**config.mk**
```make
export PLATFORM = ihp-sg13g2
export DESIGN_NAME = dispense_controller
export DESIGN_NICKNAME = d
export VERILOG_FILES = /design/src/rtl/water_dispenser_pkg.sv /design/src/rtl/flow_edge_detector.sv /design/src/rtl/dispense_controller.sv
export SDC_FILE = /design/constraint.sdc
export NUM_CORES = 1
export LEC_CHECK = 0
export BUFFER_PORTS_ARGS = -buffer_cell sg13g2_buf_4
export CORE_MARGIN = 24
export CORE_UTILIZATION = 55
export DETAILED_ROUTE_END_ITERATION = 8
export PLACE_DENSITY = 0.8
export SYNTH_ARGS = -nofsm -noshare
export SYNTH_HDL_FRONTEND = slang
export SYNTH_SLANG_ARGS = --single-unit
```
**constraint.sdc**
```tcl
create_clock -name clock -period 1.6 [get_ports clock]
set_input_delay 0.16 -clock clock [delete_from_list [all_inputs] [get_ports clock]]
set_output_delay 0.16 -clock clock [all_outputs]
set_load 0.005 [all_outputs]
```
**src/rtl/water_dispenser_pkg.sv**
```systemverilog
// Shared types and defaults for the water_dispenser front end and its
// dispense_controller back end.
package water_dispenser_pkg;

    localparam int unsigned DEFAULT_AMOUNT_WIDTH    = 16;
    localparam int unsigned SWITCH_COUNT            = 4;
    localparam int unsigned DEFAULT_PULSES_PER_UNIT = 4;
    localparam int unsigned DEFAULT_TIMEOUT_CYCLES  = 1000;

    typedef enum logic [1:0] {
        ST_IDLE       = 2'd0,
        ST_DISPENSING = 2'd1,
        ST_FAULT      = 2'd2
    } disp_state_e;

endpackage

```
**src/rtl/flow_edge_detector.sv**
```systemverilog
// Two-flop synchronizer followed by a registered rising-edge pulse.
// Also used for other asynchronous sensor inputs.
module flow_edge_detector (
    input  logic clock,
    input  logic reset,
    input  logic sig_i,
    output logic edge_o
);

    logic sync1_q;
    logic sync2_q;
    logic sync3_q;
    logic edge_q;

    always_ff @(posedge clock) begin
        if (reset) begin
            sync1_q <= 1'b0;
            sync2_q <= 1'b0;
            sync3_q <= 1'b0;
            edge_q  <= 1'b0;
        end else begin
            sync1_q <= sig_i;
            sync2_q <= sync1_q;
            sync3_q <= sync2_q;
            edge_q  <= sync2_q & ~sync3_q;
        end
    end

    assign edge_o = edge_q;

endmodule

```
**src/rtl/dispense_controller.sv**
```systemverilog
// Opens the valve for an accepted amount and counts flow-meter pulses until
// it is delivered; handles cancel and the no-flow timeout fault.
module dispense_controller
    import water_dispenser_pkg::*;
#(
    parameter int unsigned AMOUNT_WIDTH    = DEFAULT_AMOUNT_WIDTH,
    parameter int unsigned PULSES_PER_UNIT = DEFAULT_PULSES_PER_UNIT,
    parameter int unsigned TIMEOUT_CYCLES  = DEFAULT_TIMEOUT_CYCLES
) (
    input  logic                    clock,
    input  logic                    reset,
    input  logic                    start,
    input  logic [AMOUNT_WIDTH-1:0] amount,
    input  logic                    cancel,
    input  logic                    flow_pulse,
    output logic                    valve_open,
    output logic                    busy,
    output logic                    done,
    output logic                    aborted,
    output logic                    fault,
    output logic [AMOUNT_WIDTH-1:0] dispensed,
    output logic [AMOUNT_WIDTH-1:0] remaining
);

    localparam int unsigned SUB_W = (PULSES_PER_UNIT > 1) ? $clog2(PULSES_PER_UNIT) : 1;
    localparam int unsigned TMO_W = $clog2(TIMEOUT_CYCLES);

    localparam logic [SUB_W-1:0]        SUB_LAST = SUB_W'(PULSES_PER_UNIT - 1);
    localparam logic [TMO_W-1:0]        TMO_LAST = TMO_W'(TIMEOUT_CYCLES - 1);
    localparam logic [AMOUNT_WIDTH-1:0] ONE_UNIT = AMOUNT_WIDTH'(1);

    disp_state_e             state_q;
    logic [SUB_W-1:0]        sub_q;
    logic [TMO_W-1:0]        tmo_q;
    logic [AMOUNT_WIDTH-1:0] dispensed_q;
    logic [AMOUNT_WIDTH-1:0] remaining_q;
    logic                    valve_q;
    logic                    busy_q;
    logic                    done_q;
    logic                    aborted_q;
    logic                    fault_q;
    logic                    flow_edge;

    flow_edge_detector u_flow_edge (
        .clock  (clock),
        .reset  (reset),
        .sig_i  (flow_pulse),
        .edge_o (flow_edge)
    );

    always_ff @(posedge clock) begin
        if (reset) begin
            state_q     <= ST_IDLE;
            sub_q       <= '0;
            tmo_q       <= '0;
            dispensed_q <= '0;
            remaining_q <= '0;
            valve_q     <= 1'b0;
            busy_q      <= 1'b0;
            done_q      <= 1'b0;
            aborted_q   <= 1'b0;
            fault_q     <= 1'b0;
        end else begin
            done_q    <= 1'b0;
            aborted_q <= 1'b0;
            unique case (state_q)
                ST_IDLE: begin
                    if (start) begin
                        dispensed_q <= '0;
                        sub_q       <= '0;
                        tmo_q       <= '0;
                        if (amount != '0) begin
                            state_q     <= ST_DISPENSING;
                            remaining_q <= amount;
                            valve_q     <= 1'b1;
                            busy_q      <= 1'b1;
                        end else begin
                            remaining_q <= '0;
                            done_q      <= 1'b1;
                        end
                    end
                end
                ST_DISPENSING: begin
                    // Cancel outranks both a same-cycle flow edge and the timeout.
                    if (cancel) begin
                        state_q     <= ST_IDLE;
                        remaining_q <= '0;
                        valve_q     <= 1'b0;
                        busy_q      <= 1'b0;
                        aborted_q   <= 1'b1;
                    end else if (flow_edge) begin
                        tmo_q <= '0;
                        if (sub_q == SUB_LAST) begin
                            sub_q       <= '0;
                            dispensed_q <= dispensed_q + ONE_UNIT;
                            remaining_q <= remaining_q - ONE_UNIT;
                            if (remaining_q == ONE_UNIT) begin
                                state_q <= ST_IDLE;
                                valve_q <= 1'b0;
                                busy_q  <= 1'b0;
                                done_q  <= 1'b1;
                            end
                        end else begin
                            sub_q <= sub_q + SUB_W'(1);
                        end
                    end else if (tmo_q == TMO_LAST) begin
                        state_q <= ST_FAULT;
                        valve_q <= 1'b0;
                        busy_q  <= 1'b0;
                        fault_q <= 1'b1;
                    end else begin
                        tmo_q <= tmo_q + TMO_W'(1);
                    end
                end
                ST_FAULT: begin
                    if (cancel) begin
                        state_q <= ST_IDLE;
                        fault_q <= 1'b0;
                    end
                end
                default: begin
                    state_q <= ST_IDLE;
                    valve_q <= 1'b0;
                    busy_q  <= 1'b0;
                    fault_q <= 1'b0;
                end
            endcase
        end
    end

    assign valve_open = valve_q;
    assign busy       = busy_q;
    assign done       = done_q;
    assign aborted    = aborted_q;
    assign fault      = fault_q;
    assign dispensed  = dispensed_q;
    assign remaining  = remaining_q;

endmodule

```
Word-level counts from Yosys, hierarchy flattened
Cells that the tools add are included.
{"block": "op_classes", "n_mux": 51, "reduce_logical": 11, "n_eq_ne": 19, "n_bitwise": 5, "n_addsub": 4}
{"op": "2-to-1 mux 16 bit", "count": 9}
{"op": "one-hot mux 16 bit (2 select lines)", "count": 2}
{"op": "2-to-1 mux 10 bit", "count": 4}
{"op": "2-to-1 mux 2 bit", "count": 12}
{"op": "one-hot mux 10 bit (2 select lines)", "count": 1}
{"op": "2-to-1 mux 1 bit", "count": 18}
{"op": "adder 16 x 1 -> 16 bit (second input constant)", "count": 1}
{"op": "equality test 16 x 1 -> 1 bit (second input constant)", "count": 1}
{"op": "nonzero test 16 bit", "count": 1}
{"op": "subtractor 16 x 1 -> 16 bit (second input constant)", "count": 1}
{"op": "inequality test 2 bit (second input constant)", "count": 7}
{"op": "AND reduction 4 bit", "count": 3}
{"op": "AND reduction 6 bit", "count": 2}
{"op": "adder 10 x 1 -> 10 bit (second input constant)", "count": 1}
{"op": "equality test 10 bit (second input constant)", "count": 1}
{"op": "AND reduction 5 bit", "count": 2}
{"op": "inequality test 4 bit (second input constant)", "count": 2}
{"op": "inequality test 3 x 2 -> 1 bit (second input constant)", "count": 2}
{"op": "one-hot mux 1 bit (3 select lines)", "count": 2}
{"op": "one-hot mux 2 bit (3 select lines)", "count": 1}
{"op": "equality test 2 bit (second input constant)", "count": 2}
{"op": "inequality test 4 x 3 -> 1 bit (second input constant)", "count": 1}
{"op": "inverter 1 bit", "count": 4}
{"op": "one-hot mux 2 bit (2 select lines)", "count": 1}
{"op": "9 further kinds", "count": 9}
{"block": "word_totals", "inputBits": 21, "out_inout_bits": 37, "register_bits": 54, "wordCells": 103}

Longest topological paths before layout
Gate-level depths: netlist of the first run.
{"block": "logic_depth", "word_depth": 6, "depth_mapped": 8, "mapped_depth_nobuf": 5}

Cells and area by module
Synthesis of the first run repeated with hierarchy kept, for this count alone.
{"block": "hier_totals", "hier_cells": 343, "area_unflattened_um2": 5475.2}
{"mod": "dispense_controller", "instances": 1, "area_per_inst_um2": 5232.1, "cells_per_inst": 334}
{"mod": "flow_edge_detector", "instances": 1, "area_per_inst_um2": 243.1, "cells_per_inst": 9}

Least setup slack after synthesis of the first run
No wires, ideal clock.
{"block": "synth_path", "kind": "register to register", "from": "register u_flow_edge.edge_q (netlist: u_flow_edge.edge_o)", "to": "register dispensed_q[15] (netlist: dispensed[15])", "required_ps": 1472, "slack_ps": 461, "arrival_ps": 1011, "setup_time_ps": 128, "n_path_buf": 1, "stages_incl_launch_ff": 7, "cell_sequence": "dfrbpq_1 > nand3b_1 > a221oi_1 > buf_2 > nand4_1 > or3_1 > a21oi_1"}
{"block": "synth_between", "elab_chain_len": 2}
{"item": "from (decl)", "line": "flow_edge_detector.sv:13", "text": "logic edge_q;"}
{"item": "from (signal assigned)", "line": "flow_edge_detector.sv:25", "text": "edge_q <= sync2_q & ~sync3_q;"}
{"item": "inequality test 2 x 1 -> 1 bit (no line)"}
{"item": "AND reduction 5 bit (no line)"}
{"item": "to (signal assigned)", "line": "dispense_controller.sv:95", "text": "dispensed_q <= dispensed_q + ONE_UNIT;"}
{"item": "to (decl)", "line": "dispense_controller.sv:35", "text": "logic [AMOUNT_WIDTH-1:0] dispensed_q;"}
No other way between the ends.
A chain may end at the register's enable or synchronous reset.

Worst setup path in the final report of the first run
{"block": "layout_path", "from": "register state_q[0]", "to": "register state_q[0]"}
{"block": "layout_between", "elab_chain_len": 3, "word_cells_on_any_way": 11, "cone_classes": "8 x eq/ne; 1 x mux; 2 x reduce/logical"}
{"item": "from (decl)", "line": "dispense_controller.sv:32", "text": "disp_state_e state_q;"}
{"item": "from (signal assigned)", "line": "dispense_controller.sv:53", "text": "state_q <= ST_IDLE;"}
{"item": "from (signal assigned)", "line": "dispense_controller.sv:73", "text": "state_q <= ST_DISPENSING;"}
{"item": "from (signal assigned)", "line": "dispense_controller.sv:86", "text": "state_q <= ST_IDLE;"}
{"item": "equality test 2 x 1 -> 1 bit, or another cell as far along", "line": "dispense_controller.sv:66", "text": "unique case (state_q)"}
{"item": "inequality test 4 x 3 -> 1 bit (no line), or another cell as far along"}
{"item": "AND reduction 6 bit (no line)"}
Several ways; a longest one is shown, not always the timed one.

==> summary.md, run 1 <==
| Metric | Value |
|---|---|
| Post-route clock period utilization | 95.5% |
| Syn. warnings | 1 |
| Rows | 25 |
| Remaining DRCs | 0 |
| CP endpoint kind | register |
| Pint | 2.28 mW |
| Hold buffer count at cts | 0 |
| DRT Wirelength | 11.7 mm |
| Cells after Synth | 358 |
| Worst path arrival time | 1640 ps |
| CTS Buf Count | 9 |
| Switching pwr | 559 µW |
| Largest net degree at the start of global routing | 9 |
| Setup Skew | 6.15 ps |
| Number of global-route vias before repair | 2972 |
| Detailed placer's ending HPWL | 9.28 mm |
| CTS tree | done |
| Clock insertion delay at the later pin of the skew report | 230 ps |
| Synthesized area | 5560 µm² |
| Yosys top cell area share | 47.6% |
| Max-cap check violation count | 0 |
| Gr ovfl total | 0 |
| Comb pwr share | 14.9% |
| DR iter-0 viols | 354 |
| Largest cells by area after synthesis | dfrbpq_1 (48%), o21ai_1 (5.6%), nor2_1 (5.2%), xor2_1 (4.7%), a21oi_1 (3.6%) |
| Power density cells | 407 nW/µm² |
| Pre-antenna DRT Iters | 4 |
| Commonest non-fill, non-tap cells in the layout | buf_4 (66), dfrbpq_1 (54), tiehi (54), nor2_1 (40), o21ai_1 (34) |
| Placed cell area | 6820 µm² |
| Drt wl/cell | 23.9 µm |
| # setup viols final | 0 |
| N_taps | 0 |
| Via count | 2951 |
| GP Congestion | 0.512 |
| Vias per cell | 6.02 |
| Metal3 routed WL | 5.17 mm |
| Slowest cell on crit path | dfrbpq_1 |
| Slew headroom | 85.8% |
| Fin nets | 511 |
| Post-route ant nets | 0 |
| Final Non-Filler Cells | 490 |
| Root Driver | buf_4 |
| Die Ht | 149 µm |
| Slew Limit Fails | 0 |
| Synth Register Bits | 54 |
| Metal2 Routed Length | 6.12 mm |
| Ys flop type | dfrbpq_1 |
| Maximum clock path buffer count | 2 |
| P&R area growth vs syn | 25.7% |
| Overall power | 2.84 mW |
| Storage cell area | 2650 µm² |
| CP Max Fanout | 8 |
| Max-fanout violation count | 0 |
| Layout cell share with drive strength beyond 1 | 14.5% |
| Post-synthesis sequential area ratio | 47.6% |
| Reg power frac | 67.9% |
| # H-tree levels | 3 |
| Metal4 wire len | 441 µm |
| Worst path bufs/invs | 1 |
| Post-synthesis cell type count | 30 |
| Kind of critical path | register to register |
| Max VDD drop | 5720 µV |
| Syn Area/Cell | 15.5 µm² |
| Commonest non-fill, non-tap cell in the layout | buf_4 |
| Initial core utilization | 58.6% |
| Worst slew pin tran | 357 ps |
| First-pass GRT wire length | 18.8 mm |
| Switching Share | 19.7% |
| Hold Crit Class | input pin to register |
| Die ar. | 22100 µm² |
| Total negative slack | 0 ps |
| PnR worst setup slack | 72.4 ps |
| Multi-input logic area | 2700 µm² |
| Core Region | 9480 µm² |
| Die span in x | 149 µm |
| Global Route Usage Sum | 7.40% |
| Max Freq | 655 MHz |
| Antenna violations before repair | 0 |
| Top sig layer | Metal4 |
| Worst path cell trace | buf_1, nand2b_1, nor3_1, a22oi_1, o21ai_1, mux2_1 |
| Dpl cells | 477 |
| Critical path data required time | 1720 ps |
| Number of diodes | 0 |
| Clock network power share | 17.2% |
| CTS sink cnt | 54 |
| Ports | 58 |
| Clk slew on worst S/H paths | 50 ps |
| Critical path's top delay family | simple AND/OR/NAND/NOR gates |
| Final min period | 1530 ps |
| Crit-path max cell delay | 260 ps |
| Setup crit start kind | register |
| Final Cell Area | 6980 µm² |
| Status | finished clean |
| DP Worst Slack | 148 ps |
| Fin. Hold Viols | 0 |
| Synth area leader | dfrbpq_1 |
| Pleak | 190 nW |
| Fillers | 468 |
| PortBufs | 57 |
## layer usage
| layer | up-vias | GRT usage, % |
|---|---|---|
| Metal1 | 1518 | - |
| Metal2 | 1338 | 18.9 |
| Metal3 | 95 | 11.4 |
| Metal4 | 0 | 0.167 |
| Metal5 | - | 0 |
## registers in the layout, summed over array words and instances, names as in the netlist
register and count:
dispensed 16, u_flow_edge.sync1_q 1, u_flow_edge.sync3_q 1, busy 1, fault 1, state_q 2, sub_q 2, done 1
remaining 16, u_flow_edge.edge_o 1, u_flow_edge.sync2_q 1, aborted 1, tmo_q 10
## cells by family after synthesis
family	after synthesis	share of synthesized area, %
flops	54	47.6
buf+inv	29	3.66
simple gates	172	28.5
xor+xnor	21	5.49
other cells	1	0.131
mux	3	0.980
compound gates	78	13.6
## power by group through the flow
stage | Combinational, mW | Sequential, mW | Clock [mW]
after floorplan | 0.252 | 1.95 | 0
after global placement | 0.406 | 1.95 | 0
after detailed placement | 0.412 | 1.96 | 0
after CTS | 0.414 | 1.93 | 0.511
after global routing | 0.470 | 1.93 | 0.554
final | 0.424 | 1.93 | 0.489
## stage by stage
stage	util (%)	hold WS (ps)
4_1_cts	73.5	64.5
2_1_floorplan	-	214
6_report	73.6	77.9
3_3_place_gp	72.0	245
5_1_grt	73.6	48.7
3_5_place_dp	72.0	247
## worst paths after layout
kind                                     startpoint  slack, ps             endpoint  cells past startpoint
worst min-delay path                     flow_pulse         80  u_flow_edge.sync1_q                      2
worst max-delay path                     state_q[0]         70           state_q[0]                      6
worst min register to register  u_flow_edge.sync3_q        260   u_flow_edge.edge_o                      1
worst max register to register           state_q[0]         70           state_q[0]                      6
## layout make-up
cell class	instances	area share [%]
Clock buffer	9	1.87
Clock inverter	2	0.156
Sequential cell	54	37.9
Multi-Input combinational cell	274	38.7
Inverter	11	0.858
Timing Repair Buffer	86	14.9
Tie cell	54	5.61
## cell usage after synthesis, types with 9 or more instances
master	instances
nand2b_1	11
nand2_1	25
a22oi_1	18
inv_1	11
o21ai_1	34
xor2_1	18
nand4_1	12
nor4_1	11
buf_1	11
nor2b_1	9
nor2_1	40
a21oi_1	22
nand3_1	17
and2_1	9
dfrbpq_1	54
nor3_1	15
## timing repair
| action | 4_1_cts | 5_1_grt |
|---|---|---|
| gates resized for setup | 0 | 2 |
| endpoints found under the setup margin | 0 | 6 |
| setup buffers | 0 | 2 |
Power figures use the tool's default switching activity.
==> inputs of run 2 (changes only) <==
Settings changed: CORE_UTILIZATION 55 to 51, PLACE_DENSITY 0.8 to 0.78.
Clock period 1.6 ns to 1.3 ns, I/O delays scaled along.
==> summary.md, run 2 (synthesized netlist as in run 1, its figures left out) <==
| Metric | Value |
|---|---|
| Worst slew pin tran | 317 ps |
| Clock insertion delay at the later pin of the skew report | 230 ps |
| Number of global-route vias before repair | 3014 |
| Switching Share | 19.8% |
| First-pass GRT wire length | 19.0 mm |
| DP Worst Slack | -23.0 ps |
| CTS Buf Count | 9 |
| PortBufs | 57 |
| Hold path depth | 2 |
| Clk slew on worst S/H paths | 50 ps |
| Beginning of the worst hold path | flow_pulse |
| Maximum clock path buffer count | 2 |
| CTS tree | done |
| # H-tree levels | 3 |
| Switching pwr | 703 µW |
| Ports | 58 |
| Final min period | 1260 ps |
| Power density cells | 487 nW/µm² |
| Setup crit start kind | register |
| Fin. Hold Viols | 0 |
| Pleak | 219 nW |
| Number of diodes | 0 |
| Slowest cell on crit path | or4_1 |
| Comb pwr share | 16.5% |
| Pint | 2.85 mW |
| R2R depth | 7 |
| Hold buffer count at cts | 0 |
| PnR worst setup slack | 40.2 ps |
| Clock network power share | 16.9% |
| Detailed placer's ending HPWL | 9.58 mm |
| Overall power | 3.55 mW |
| Layout cell share with drive strength beyond 1 | 17.1% |
| Worst hold slack | 44.4 ps |
| Commonest non-fill, non-tap cell in the layout | buf_4 |
| Pre-antenna DRT Iters | 5 |
| Critical path's top delay family | simple AND/OR/NAND/NOR gates |
| Max VDD drop | 5530 µV |
| Die ar. | 23200 µm² |
| CP endpoint kind | register |
| Kind of critical path | register to register |
| Fin nets | 542 |
| Die span in x | 152 µm |
| P&R area growth vs syn | 31.5% |
| Remaining DRCs | 0 |
| DR iter-0 viols | 237 |
| Max Freq | 794 MHz |
| Die Ht | 152 µm |
| Root Driver | buf_4 |
| Reg power frac | 66.6% |
| Max-cap check violation count | 0 |
| Via count | 3054 |
| Worst path arrival time | 1370 ps |
| Slew Limit Fails | 0 |
| Worst path bufs/invs | 2 |
| Max-fanout violation count | 0 |
| CTS sink cnt | 54 |
| # setup viols final | 0 |
| DRT Wirelength | 12.0 mm |
| Post-route clock period utilization | 96.9% |
| Gr ovfl total | 0 |
| Worst Hold End | u_flow_edge.sync1_q |
| Rows | 26 |
| Global Route Usage Sum | 7.07% |
| Largest net degree at the start of global routing | 9 |
| Initial core utilization | 54.3% |
| Reg-to-reg setup timing slack | 40 ps |
| Final Non-Filler Cells | 521 |
| Total negative slack | 0 ps |
| Core Region | 10200 µm² |
| Antenna violations before repair | 0 |
| GP Congestion | 0.501 |
| Dpl cells | 497 |
| Setup Skew | 4.56 ps |
| R2R Path Start | tmo_q[6] |
| Worst r2r dst | busy |
| RSZ-0062 raised after global routing | yes |
| Drt wl/cell | 23.1 µm |
| Worst path cell trace | nand4_1, or4_1, a22oi_1, buf_1, buf_1, o21ai_1, a22oi_1 |
| Vias per cell | 5.86 |
| Hold Crit Class | input pin to register |
| Critical path data required time | 1410 ps |
| Commonest non-fill, non-tap cells in the layout | buf_4 (71), tiehi (54), dfrbpq_1 (51), buf_1 (51), nor2_1 (39) |
| N_taps | 0 |
| CP Max Fanout | 3 |
| Slew headroom | 87.4% |
| Post-route ant nets | 0 |
| Crit-path max cell delay | 220 ps |
| Status | finished clean |
==> run 2: worst max path at each step <==
stage / startpoint / end / slack [ps] / cells after the start
floorplan: u_flow_edge.edge_o / dispensed[15] / 160 / 6
global placement: state_q[0] / state_q[0] / 20 / 6
detailed placement: cancel / dispensed[15] / -20 / 6
CTS: state_q[0] / state_q[0] / 1 / 6
global route: tmo_q[6] / busy / -40 / 7
finish: tmo_q[6] / busy / 40 / 7
==> run 2: worst register-to-register path, stage by stage (launching register included) <==
cell and delay (ps):
dfrbpq_1 210, nand4_1 180, or4_1 220, a22oi_1 190
buf_1 130, buf_1 70, o21ai_1 40, a22oi_1 90
==> run 2: cell type report <==
class | instances | area, µm²
clock buffers | 9 | 131
inverters | 11 | 59.9
multi-input cells | 274 | 2760
fillers | 515 | 2930
repair buffers | 117 | 1310
clock inverters | 2 | 10.9
tie cells | 54 | 392
flip-flops and latches | 54 | 2650
==> run 2: routing by layer <==
layer   vias to the layer above  track usage (%)  part of all wire (%)  routed length [µm]
Metal2                     1333             18.5                    53                6330
Metal5                        -                0                 0.083                  10
Metal4                        3            0.154                   5.7                 683
Metal3                      131             10.5                    42                5020
Metal1                     1587                -                     -                   -
==> run 2: metrics by stage <==
stage | cell area (µm²) | utilization [%]
2_1_floorplan | 5940 | -
3_3_place_gp | 6990 | 68.3
3_5_place_dp | 6990 | 68.3
4_1_cts | 7160 | 70.0
5_1_grt | 7310 | 71.4
6_report | 7310 | 71.4
==> run 2: power groups by stage <==
stage / Combinational, mW / Clock (mW) / Sequential [mW]
2_1_floorplan: 0.310 / 0 / 2.40
3_3_place_gp: 0.543 / 0 / 2.40
3_5_place_dp: 0.552 / 0 / 2.40
4_1_cts: 0.559 / 0.631 / 2.37
5_1_grt: 0.651 / 0.695 / 2.37
6_report: 0.586 / 0.600 / 2.37
==> run 2: what timing repair did <==
item,in CTS,in global routing
resized for setup,1,14
setup endpoints to repair,5,25
pin swaps,1,6
setup buffers,3,10
